### config.mk
export PLATFORM = ihp-sg13g2
export DESIGN_NAME = bus_xfer_sequencer
export DESIGN_NICKNAME = d
export VERILOG_FILES = /design/src/rtl/bus_pkg.sv /design/src/rtl/xfer_fifo.sv /design/src/rtl/bus_xfer_sequencer.sv
export SDC_FILE = /design/constraint.sdc
export NUM_CORES = 1
export LEC_CHECK = 0
export BUFFER_PORTS_ARGS = -buffer_cell sg13g2_buf_4
export CAP_MARGIN = 10
export CORE_MARGIN = 20
export CORE_UTILIZATION = 56
export CTS_CLUSTER_DIAMETER = 30
export DETAILED_ROUTE_END_ITERATION = 8
export PLACE_DENSITY_LB_ADDON = 0.05
export REMOVE_ABC_BUFFERS = 1
export SLEW_MARGIN = 20
export SYNTH_ARGS = -nofsm -noshare
export SYNTH_HDL_FRONTEND = slang
export SYNTH_SLANG_ARGS = --single-unit
### constraint.sdc
create_clock -name clock -period 1.5 [get_ports clock]
set_clock_uncertainty 0.05 [all_clocks]
set_input_delay 0.075 -clock clock [delete_from_list [all_inputs] [get_ports clock]]
set_output_delay 0.075 -clock clock [all_outputs]
set_load 0.02 [all_outputs]
### src/rtl/bus_pkg.sv
// bus_pkg: shared bus widths, named source/destination indices, command type and one-hot helper.
package bus_pkg;
  localparam int NSRC = 24;
  localparam int NDST = 24;
  localparam int IW = 5;
  localparam logic [IW-1:0] SRC_R0 = 5'd0;
  localparam logic [IW-1:0] SRC_R1 = 5'd1;
  localparam logic [IW-1:0] SRC_R2 = 5'd2;
  localparam logic [IW-1:0] SRC_R3 = 5'd3;
  localparam logic [IW-1:0] SRC_R4 = 5'd4;
  localparam logic [IW-1:0] SRC_R5 = 5'd5;
  localparam logic [IW-1:0] SRC_R6 = 5'd6;
  localparam logic [IW-1:0] SRC_R7 = 5'd7;
  localparam logic [IW-1:0] SRC_R8 = 5'd8;
  localparam logic [IW-1:0] SRC_R9 = 5'd9;
  localparam logic [IW-1:0] SRC_R10 = 5'd10;
  localparam logic [IW-1:0] SRC_R11 = 5'd11;
  localparam logic [IW-1:0] SRC_R12 = 5'd12;
  localparam logic [IW-1:0] SRC_R13 = 5'd13;
  localparam logic [IW-1:0] SRC_R14 = 5'd14;
  localparam logic [IW-1:0] SRC_R15 = 5'd15;
  localparam logic [IW-1:0] SRC_HI = 5'd16;
  localparam logic [IW-1:0] SRC_LO = 5'd17;
  localparam logic [IW-1:0] SRC_ZHI = 5'd18;
  localparam logic [IW-1:0] SRC_ZLO = 5'd19;
  localparam logic [IW-1:0] SRC_PC = 5'd20;
  localparam logic [IW-1:0] SRC_MDR = 5'd21;
  localparam logic [IW-1:0] SRC_INPORT = 5'd22;
  localparam logic [IW-1:0] SRC_CSIGN = 5'd23;
  // Destinations share the register numbering of the sources.
  localparam logic [IW-1:0] DST_R0 = 5'd0;
  localparam logic [IW-1:0] DST_R1 = 5'd1;
  localparam logic [IW-1:0] DST_R2 = 5'd2;
  localparam logic [IW-1:0] DST_R3 = 5'd3;
  localparam logic [IW-1:0] DST_R4 = 5'd4;
  localparam logic [IW-1:0] DST_R5 = 5'd5;
  localparam logic [IW-1:0] DST_R6 = 5'd6;
  localparam logic [IW-1:0] DST_R7 = 5'd7;
  localparam logic [IW-1:0] DST_R8 = 5'd8;
  localparam logic [IW-1:0] DST_R9 = 5'd9;
  localparam logic [IW-1:0] DST_R10 = 5'd10;
  localparam logic [IW-1:0] DST_R11 = 5'd11;
  localparam logic [IW-1:0] DST_R12 = 5'd12;
  localparam logic [IW-1:0] DST_R13 = 5'd13;
  localparam logic [IW-1:0] DST_R14 = 5'd14;
  localparam logic [IW-1:0] DST_R15 = 5'd15;
  localparam logic [IW-1:0] DST_HI = 5'd16;
  localparam logic [IW-1:0] DST_LO = 5'd17;
  localparam logic [IW-1:0] DST_Y = 5'd18;
  localparam logic [IW-1:0] DST_Z = 5'd19;
  localparam logic [IW-1:0] DST_PC = 5'd20;
  localparam logic [IW-1:0] DST_MDR = 5'd21;
  localparam logic [IW-1:0] DST_OUTPORT = 5'd22;
  localparam logic [IW-1:0] DST_IR = 5'd23;
  typedef struct packed {
    logic [IW-1:0] src;
    logic [IW-1:0] dst;
  } cmd_t;
  function automatic logic [NSRC-1:0] onehot(input logic [IW-1:0] idx);
    return NSRC'(1) << idx;
  endfunction
endpackage

### src/rtl/xfer_fifo.sv
// xfer_fifo: synchronous command FIFO with occupancy count and asynchronous clear.
module xfer_fifo #(
  parameter int DEPTH = 4,
  parameter int DW = 10
) (
  input  logic                     clock,
  input  logic                     clear,
  input  logic                     push,
  input  logic                     pop,
  input  logic [DW-1:0]            din,
  output logic [DW-1:0]            dout,
  output logic                     full,
  output logic                     empty,
  output logic [$clog2(DEPTH):0]   level
);
  localparam int AW = $clog2(DEPTH);
  logic [DW-1:0] mem_q [DEPTH];
  logic [AW:0] wr_q, wr_d, rd_q, rd_d;
  always_comb begin
    wr_d = push ? wr_q + 1'b1 : wr_q;
    rd_d = pop ? rd_q + 1'b1 : rd_q;
  end
  // Pointers carry one wrap bit so full and empty are distinguishable.
  always_ff @(posedge clock or posedge clear) begin
    if (clear) begin
      wr_q <= '0;
      rd_q <= '0;
    end else begin
      wr_q <= wr_d;
      rd_q <= rd_d;
    end
  end
  always_ff @(posedge clock) begin
    if (push) mem_q[wr_q[AW-1:0]] <= din;
  end
  assign level = wr_q - rd_q;
  assign full = level == (AW+1)'(DEPTH);
  assign empty = wr_q == rd_q;
  assign dout = mem_q[rd_q[AW-1:0]];
endmodule

### src/rtl/bus_xfer_sequencer.sv
// bus_xfer_sequencer: queues (src,dst) transfer commands and drives one one-hot bus transfer per cycle.
// Optional BUS_XFER_BYPASS_EN lets a command into an idle, unstalled issue register without queuing.
module bus_xfer_sequencer #(
  parameter int NSRC = bus_pkg::NSRC,
  parameter int NDST = bus_pkg::NDST,
  parameter int DEPTH = 4,
  parameter int IW = bus_pkg::IW
) (
  input  logic                   clock,
  input  logic                   clear,
  input  logic                   req_valid,
  output logic                   req_ready,
  input  logic [IW-1:0]          req_src,
  input  logic [IW-1:0]          req_dst,
  input  logic                   stall,
  output logic [NSRC-1:0]        enc_out,
  output logic [NDST-1:0]        load_out,
  output logic                   busy,
  output logic                   err,
  output logic [$clog2(DEPTH):0] level
);
  import bus_pkg::*;
  logic [NSRC-1:0] enc_q, enc_d;
  logic [NDST-1:0] load_q, load_d;
  logic err_q, err_d;
  logic full, empty, accept, illegal, push, pop, byp;
  logic [2*IW-1:0] head;
  logic [IW-1:0] head_src, head_dst;
  assign req_ready = !full;
  assign accept = req_valid && req_ready;
  assign illegal = int'(req_src) >= NSRC || int'(req_dst) >= NDST;
  assign pop = !stall && !empty;
`ifdef BUS_XFER_BYPASS_EN
  assign byp = accept && !illegal && empty && !stall;
`else
  assign byp = 1'b0;
`endif
  assign push = accept && !illegal && !byp;
  assign {head_src, head_dst} = head;
  always_comb begin
    err_d = accept && illegal;
    enc_d = stall ? enc_q : pop ? NSRC'(1) << head_src : byp ? NSRC'(1) << req_src : '0;
    load_d = stall ? load_q : pop ? NDST'(1) << head_dst : byp ? NDST'(1) << req_dst : '0;
  end
  always_ff @(posedge clock or posedge clear) begin
    if (clear) begin
      enc_q <= '0;
      load_q <= '0;
      err_q <= 1'b0;
    end else begin
      enc_q <= enc_d;
      load_q <= load_d;
      err_q <= err_d;
    end
  end
  xfer_fifo #(.DEPTH(DEPTH), .DW(2*IW)) u_fifo (
    .clock(clock),
    .clear(clear),
    .push(push),
    .pop(pop),
    .din({req_src, req_dst}),
    .dout(head),
    .full(full),
    .empty(empty),
    .level(level)
  );
  assign enc_out = enc_q;
  assign load_out = load_q;
  assign err = err_q;
  assign busy = level != '0 || enc_q != '0;
endmodule

Yosys cells after proc, flatten, opt, wreduce, memory -nomap -nowiden
Memories as Yosys holds them, arrays and structs flattened.
Cells that the tools add are included.
{"block": "totals", "n_memories": 1, "output_inout_bits": 54, "regBits": 55, "ram_bits": 40, "elab_cells": 31}
{"name": "u_fifo.mem_q", "depth": 4, "width": 10, "read_ports": 1, "rd_clocked_by_memory_dff": 0, "write_ports": 1, "line_no": "xfer_fifo.sv:17", "source": "logic [DW-1:0] mem_q [DEPTH];"}
{"block": "op_classes", "n_mux": 4, "add_sub_neg": 3, "shift": 2, "n_reduce_logical": 12, "order_cmp": 2, "n_eq_ne": 2}
{"operator": "$mux W24", "count": 2}
{"operator": "$shl A1 B5 Y24 const A", "count": 2}
{"operator": "$reduce_bool A24 Y1", "count": 1}
{"operator": "$ge A5 B5 Y1 const B", "count": 2}
{"operator": "$add A3 B1 Y3 const B", "count": 2}
{"operator": "$logic_and A1 B1 Y1", "count": 4}
{"operator": "$logic_not A1 Y1", "count": 4}
{"operator": "$eq A3 B3 Y1", "count": 1}
{"operator": "$eq A3 B3 Y1 const B", "count": 1}
{"operator": "$reduce_bool A3 Y1", "count": 1}
{"operator": "$sub A3 B3 Y3", "count": 1}
{"operator": "$logic_or A1 B1 Y1", "count": 2}
{"operator": "$mux W1", "count": 2}

Depth between registers and ports, before layout
Gate-level depths: netlist (run 1).
{"block": "depth", "word_depth": 7, "depth_mapped": 7}

By module
Synthesis (run 1) repeated with hierarchy kept, for this count alone.
{"block": "unflattened", "hier_cells": 329, "area_unflattened_um2": 7480.7}
{"module": "xfer_fifo", "cells_per_inst": 134, "area_per_inst_um2": 3797.5, "seq_area_each_um2": 2253.5, "instances": 1}
{"module": "bus_xfer_sequencer", "cells_per_inst": 195, "area_per_inst_um2": 3683.2, "seq_area_each_um2": 2400.5, "instances": 1}

Least setup slack after synthesis (run 1)
OpenSTA, ideal clock, no wires.
{"block": "synth_path", "kind": "register to register", "startpoint": "register u_fifo.wr_q[1]", "endpoint": "memory u_fifo.mem_q[0][0]", "slack_ns": 0.353, "period_less_slack_ns": 1.147, "setup_time_ns": 0.122, "arrival_ns": 0.975, "stages_incl_launch_ff": 8, "t_required_ns": 1.328, "n_path_buf": 3, "cell_sequence": "dfrbpq_1 -> buf_4 -> xnor2_1 -> nand3b_1 -> buf_4 -> nand4_1 -> buf_2 -> mux2_1"}
{"block": "synth_between", "elab_chain_cells": 7}
{"item": "from (decl)", "line_no": "xfer_fifo.sv:18", "source": "logic [AW:0] wr_q, wr_d, rd_q, rd_d;"}
{"item": "from (signal assigned)", "line_no": "xfer_fifo.sv:29", "source": "wr_q <= wr_d;"}
{"item": "$sub A3 B3 Y3", "line_no": "xfer_fifo.sv:36", "source": "assign level = wr_q - rd_q;"}
{"item": "$eq A3 B3 Y1", "line_no": "xfer_fifo.sv:37", "source": "assign full = level == (AW+1)'(DEPTH);"}
{"item": "$logic_not A1 Y1", "line_no": "bus_xfer_sequencer.sv:29", "source": "assign req_ready = !full;"}
{"item": "net req_ready", "line_no": "bus_xfer_sequencer.sv:12", "source": "output logic req_ready,"}
{"item": "$logic_and A1 B1 Y1", "line_no": "bus_xfer_sequencer.sv:30", "source": "assign accept = req_valid && req_ready;"}
{"item": "$logic_and A1 B1 Y1", "line_no": "bus_xfer_sequencer.sv:38", "source": "assign push = accept && !illegal && !byp;"}
{"item": "$mux W1", "line_no": "xfer_fifo.sv:34", "source": "if (push) mem_q[wr_q[AW-1:0]] <= din;"}
{"item": "$mux W1 (implied by the code)", "line_no": "xfer_fifo.sv:34"}
{"item": "to (decl)", "line_no": "xfer_fifo.sv:17"}
The timed path passes the listed nets, and every way through them passes these cells.

Worst setup path in the final report (run 1)
{"block": "layout_path", "startpoint": "register u_fifo.rd_q[1]", "endpoint": "output level[2]"}
{"block": "layout_between", "elab_chain_cells": 1}
{"item": "from (decl)", "line_no": "xfer_fifo.sv:18"}
{"item": "from (signal assigned)", "line_no": "xfer_fifo.sv:30", "source": "rd_q <= rd_d;"}
{"item": "$sub A3 B3 Y3", "line_no": "xfer_fifo.sv:36"}
{"item": "to (decl)", "line_no": "bus_xfer_sequencer.sv:20", "source": "output logic [$clog2(DEPTH):0] level"}
No other way between the ends.

==> results of run 1 <==
-- repair_timing --
item / 4_1_cts / 5_1_grt
gates cloned: 0 / 0
hold buffers: 12 / 0
endpoints found under the setup margin: 1 / 1
pin swaps: 1 / 0
setup buffers: 1 / 0
resized for setup: 0 / 1
hold endpoints to repair: 45 / 0
-- per-layer routing --
metal	global-route usage (%)	share of wire [%]	up-vias	wire, µm
Metal5	0	0	-	0
Metal4	0.0189	1.5	0	194
Metal3	11.8	45	39	6000
Metal2	19.4	54	1328	7170
Metal1	-	-	1570	-
-- flip-flops by register name, summed over array words and instances (netlist names) --
| signal | cells |
|---|---|
| load_out | 24 |
| u_fifo.rd_q | 3 |
| err | 1 |
| enc_out | 24 |
| u_fifo.mem_q | 40 |
| u_fifo.wr_q | 3 |
-- power by group --
| group | internal [mW] | total [mW] | switching (mW) |
|---|---|---|---|
| Sequential | 4.83 | 5.23 | 0.394 |
| Combinational | 1.80 | 3.60 | 1.80 |
| Clock | 0.806 | 1.40 | 0.594 |
-- cells by family (layout without fill, tap and decap cells) --
logic type / Yosys count / after routing / share of synthesized area [%]
xor gates and xnor gates: 11 / 11 / 2.09
muxes: 50 / 50 / 14.5
buffers and inverters: 27 / 137 / 3.49
and+or+nand+nor: 118 / 118 / 12.9
DFF: 95 / 95 / 61.0
other: 1 / 40 / 0.0951
AOI/OAI and AO/OA: 50 / 50 / 5.97
-- layout make-up --
type                    instances  area (µm²)
inverters                       4        21.8
repair buffers                115        1470
clock buffers                  17         392
flip-flops and latches         95        4650
clock inverters                 1        5.44
tie cells                      40         290
fillers                       581        3630
multi-input cells             229        2710
-- worst max-delay path: stages (launching register included) --
cell and delay (ns):
dfrbpq_1 0.20, buf_4 0.14, buf_4 0.14, nand2b_1 0.09, a21oi_1 0.11, xnor2_1 0.12
buf_4 0.14
-- stage by stage --
stage | utilization, % | TNS [ns] | total power [mW] | setup slack [ns] | hold slack, ns
6_report | 72.4 | 0 | 10.2 | 0.105 | 0.0176
4_1_cts | 72.4 | 0 | 10.3 | 0.0506 | 0.0311
3_5_place_dp | 67.8 | 0 | 8.85 | 0.133 | 0.206
5_1_grt | 72.4 | 0 | 10.7 | 0.0207 | 0.0287
2_1_floorplan | - | -12.26 | 7.43 | -0.335 | 0.107
3_3_place_gp | 67.8 | 0 | 8.76 | 0.179 | 0.197
-- cell usage in the layout (no fill, tap or decap), types with 5 or more instances in the layout --
cell,netlist,layout
buf_1,11,30
buf_4,5,71
buf_8,2,17
dfrbpq_1,95,95
dlygate4sd3_1,0,12
inv_1,4,5
mux2_1,40,40
mux4_1,10,10
nand2_1,63,63
nand2b_1,6,6
nand3_1,9,9
nand4_1,9,9
nor2_1,8,8
nor2b_1,10,10
nor4_1,6,6
o21ai_1,48,48
tiehi,1,40
xnor2_1,10,10
-- how the worst max path moves through the flow --
stage / start / end / slack [ns]
6_report: u_fifo.rd_q[1] / level[2] / 0.10
5_1_grt: u_fifo.rd_q[0] / load_out[4] / 0.02
4_1_cts: u_fifo.rd_q[1] / level[2] / 0.05
3_5_place_dp: u_fifo.rd_q[0] / u_fifo.mem_q[1][3] / 0.13
3_3_place_gp: u_fifo.rd_q[1] / enc_out[5] / 0.18
2_1_floorplan: u_fifo.rd_q[0] / u_fifo.mem_q[3][0] / -0.34
==> summary.txt, run 1 <==
Tcrit/Tclk final = 93.0%
CTS clk-pin slew, worst paths = 0.04 ns
# Max-Cap Violations = 0
Inserted Diodes = 0
largest net degree at the start of global routing = 17
Synth top area share = 61.0%
Startpoint Class = flip-flop
layout cell share with drive strength beyond 1 = 18.0%
status = finished with violations
WP data required = 1.37 ns
Sink Count = 95
Final nets = 516
final cell count without fillers = 501
CTS root buffer = buf_4
max_slew headroom = 85.9%
RSZ-0062 raised after global routing = false
Area Overhead vs Synth = 25.0%
distinct cell type count after synthesis = 25
maximum buffer depth of the clock tree = 2
DR vias/cell = 5.86
Clock H-tree levels = 4
CTS tree = done
post-DP HPWL = 10,300 µm
R2R cell count = 5
max-fanout violation count = 1
GRT Overall Usage = 7.60%
yosys warns = 1
Pleak = 298 nW
fin area = 9540 µm²
Cell Area, Synth = 7630 µm²
failing checks = max-fanout violations
most common cell in the netlist = dfrbpq_1
initial antenna violation count = 0
Final min period = 1.40 ns
routability cong. = 0.473
Max FO, Critical Path = 8
Tapcells = 0
first-pass GRT wire length = 21,000 µm
vias after detailed routing = 2,937
I/O pin count = 68
placed insts = 470
die area = 24,600 µm²
FF-to-FF Start = u_fifo.rd_q[0]
post-place instance area = 8930 µm²
DRT Pass-1 Iters = 4
hold crit path type = in -> async
post-synthesis register bit count = 95
CTS buffer count = 17
vias in the first global route = 3,180
syn avg cell area = 21.7 µm²
Primary FF master, synth = dfrbpq_1
data arrival time of the critical path = 1.27 ns
r2r setup slk = 0.13 ns
Total Wirelength = 13,400 µm
Starting Density = 57.9%
Synth area leaders = dfrbpq_1 (61%), mux2_1 (9.5%), nand2_1 (6.0%)
endpoints failing hold = 0
# rows = 30
FMAX = 0.717 GHz
Synth Instances = 352
post-DR wirelength/cell = 26.7 µm
Crit Reg-Reg Endpoint = u_fifo.mem_q[1][3]
commonest cells in the netlist = dfrbpq_1 (95), nand2_1 (63), o21ai_1 (48)
Placeable Area = 13,200 µm²
DR iter-0 viols = 168
Antenna Nets Post-Route = 0
Die W = 157 µm
Final setup viols = 0
critical path endpoint category = primary output
clock latency on the worst-skew pair = 0.33 ns
critical path class = reg -> out
Die H = 157 µm
Peak VDD IR = 15.6 mV
Seq/Total Area, Yosys = 61.0%
max-slew violations = 0
PortBufs = 67
DRC = 0
Pwr per Cell Area = 1070 nW/µm²
grt total ovfl = 0
post-synth top area cell = dfrbpq_1
Worst Tran Pin Value = 0.353 ns
Power figures use the tool's default switching activity.
==> run 2: changes to the inputs <==
==> constraint.sdc (replaced) <==
create_clock -name clock -period 1.5 [get_ports clock]
set_clock_uncertainty 0.05 [all_clocks]
set_input_delay 0.075 -clock clock [delete_from_list [all_inputs] [get_ports clock]]
set_output_delay 0.075 -clock clock [all_outputs]
set_load 0.1 [all_outputs]
==> summary.txt, run 2 (same netlist as run 1, synthesis figures left out) <==
Tcrit/Tclk final = 91.1%
CTS tree = done
routability cong. = 0.474
data arrival time of the critical path = 1.54 ns
CTS buffer count = 17
max-fanout violation count = 1
max_slew headroom = 85.3%
critical path endpoint category = flip-flop
RSZ-0062 raised after global routing = false
worst setup margin = 0.133 ns
Fillers = 546
status = finished with violations
Inserted Diodes = 0
layout cell share with drive strength beyond 1 = 18.1%
Startpoint Class = flip-flop
largest net degree at the start of global routing = 17
crit path launch = u_fifo.rd_q[1]
Worst Tran Pin Value = 0.369 ns
Die H = 157 µm
I/O pin count = 68
endpoints failing hold = 0
fin area = 9620 µm²
final cell count without fillers = 508
placed insts = 474
failing checks = max-fanout violations
DRC = 0
WP data required = 1.67 ns
storage element area = 4650 µm²
grt total ovfl = 0
R2R cell count = 5
vias in the first global route = 3,179
Max FO, Critical Path = 8
first-pass GRT wire length = 21,000 µm
vias after detailed routing = 2,962
routed length on Metal3 = 6000 µm
crit path cell chain = xnor2_1, nand3b_1, nand4_1, buf_1, mux2_1
Pleak = 299 nW
clock latency on the worst-skew pair = 0.34 ns
initial antenna violation count = 0
max reg flops = 40
post-place instance area = 8940 µm²
maximum buffer depth of the clock tree = 2
r2r setup slk = 0.13 ns
hold crit path type = reg -> reg
post-DR wirelength/cell = 25.9 µm
Clock H-tree levels = 4
max incr delay on CP = 0.26 ns
Multi-input gate area = 2720 µm²
# Max-Cap Violations = 0
Total Wirelength = 13,100 µm
GRT Overall Usage = 7.64%
CTS root buffer = buf_4
Final nets = 523
Pwr per Cell Area = 1230 nW/µm²
CP bufs+invs = 1
Placeable Area = 13,200 µm²
Tot Pwr = 11.9 mW
Antenna Nets Post-Route = 0
PortBufs = 67
post-DP HPWL = 10,100 µm
Min-Delay Endpoint = u_fifo.wr_q[2]
FF-to-FF Start = u_fifo.rd_q[1]
commonest non-fill, non-tap cell in the layout = dfrbpq_1
Sink Count = 95
Hold Path Stages = 1
max-slew violations = 0
wire length on Metal4 = 270 µm
Peak VDD IR = 21.8 mV
Final min period = 1.37 ns
Die W = 157 µm
# rows = 30
critical path class = reg -> reg
Tapcells = 0
Fin Hold WS = 0.240 ns
Crit-path slowest cell = nand3b_1
DRT Pass-1 Iters = 4
most frequent cells in the layout = dfrbpq_1 (95), buf_4 (70), nand2_1 (63), o21ai_1 (48)
die area = 24,600 µm²
Area Overhead vs Synth = 26.1%
FMAX = 0.731 GHz
DR iter-0 viols = 111
Hold Crit Start = u_fifo.wr_q[2]
wl on Metal2 = 6860 µm
Crit Reg-Reg Endpoint = u_fifo.mem_q[3][9]
CTS clk-pin slew, worst paths = 0.04 ns
pre-CTS WS = 0.0776 ns
CP delay by family, top = simple AND/OR/NAND/NOR gates
Starting Density = 57.9%
Final setup viols = 0
DR vias/cell = 5.83
-- run 2: worst max path at each step --
| stage | endpoint | cells past startpoint |
|---|---|---|
| floorplan | u_fifo.mem_q[3][0] | 4 |
| global placement | load_out[4] | 5 |
| detailed placement | load_out[4] | 5 |
| CTS | level[2] | 6 |
| global route | u_fifo.mem_q[3][9] | 5 |
| finish | u_fifo.mem_q[3][9] | 5 |
-- run 2: per-stage QoR --
stage	utilization, %	TNS, ns
3_5_place_dp	67.9	0
3_3_place_gp	67.9	0
6_report	73.0	0
4_1_cts	72.6	0
5_1_grt	73.0	0
2_1_floorplan	-	-42.15
-- run 2: final cells by class --
cell class / count / share of cell area, %
inverter: 4 / 0.226
timing repair buffer: 122 / 16.0
tie: 40 / 3.02
clock inverter: 1 / 0.0566
multi-input combinational: 229 / 28.2
clock buffer: 17 / 4.07
sequential: 95 / 48.4
-- run 2: repair_timing --
item / CTS / global route
setup endpoints to repair: 2 / 16
setup buffers: 1 / 2
hold endpoints to repair: 51 / 0
pin swaps: 1 / 0
gates resized for setup: 2 / 4
hold buffers: 13 / 0
-- run 2: per-layer routing --
metal | vias to the layer above | global-route usage [%] | part of all wire (%)
Metal3 | 40 | 12.4 | 46
Metal4 | 0 | 0 | 2.1
Metal1 | 1590 | - | -
Metal2 | 1332 | 19.0 | 52
Metal5 | - | 0 | 0
-- run 2: worst register-to-register path: cells and delay by family (launching register included) --
kind | cells | stage delay (ns)
xor gates and xnor gates | 1 | 0.15
buffers and inverters | 1 | 0.24
DFF | 1 | 0.22
muxes | 1 | 0.21
and+or+nand+nor | 2 | 0.38
-- run 2: power by group --
group / switching (mW) / total (mW) / internal [mW]
registers: 0.385 / 5.22 / 4.83
logic: 3.34 / 5.25 / 1.91
clock network: 0.593 / 1.40 / 0.807
total: 4.32 / 11.9 / 7.55
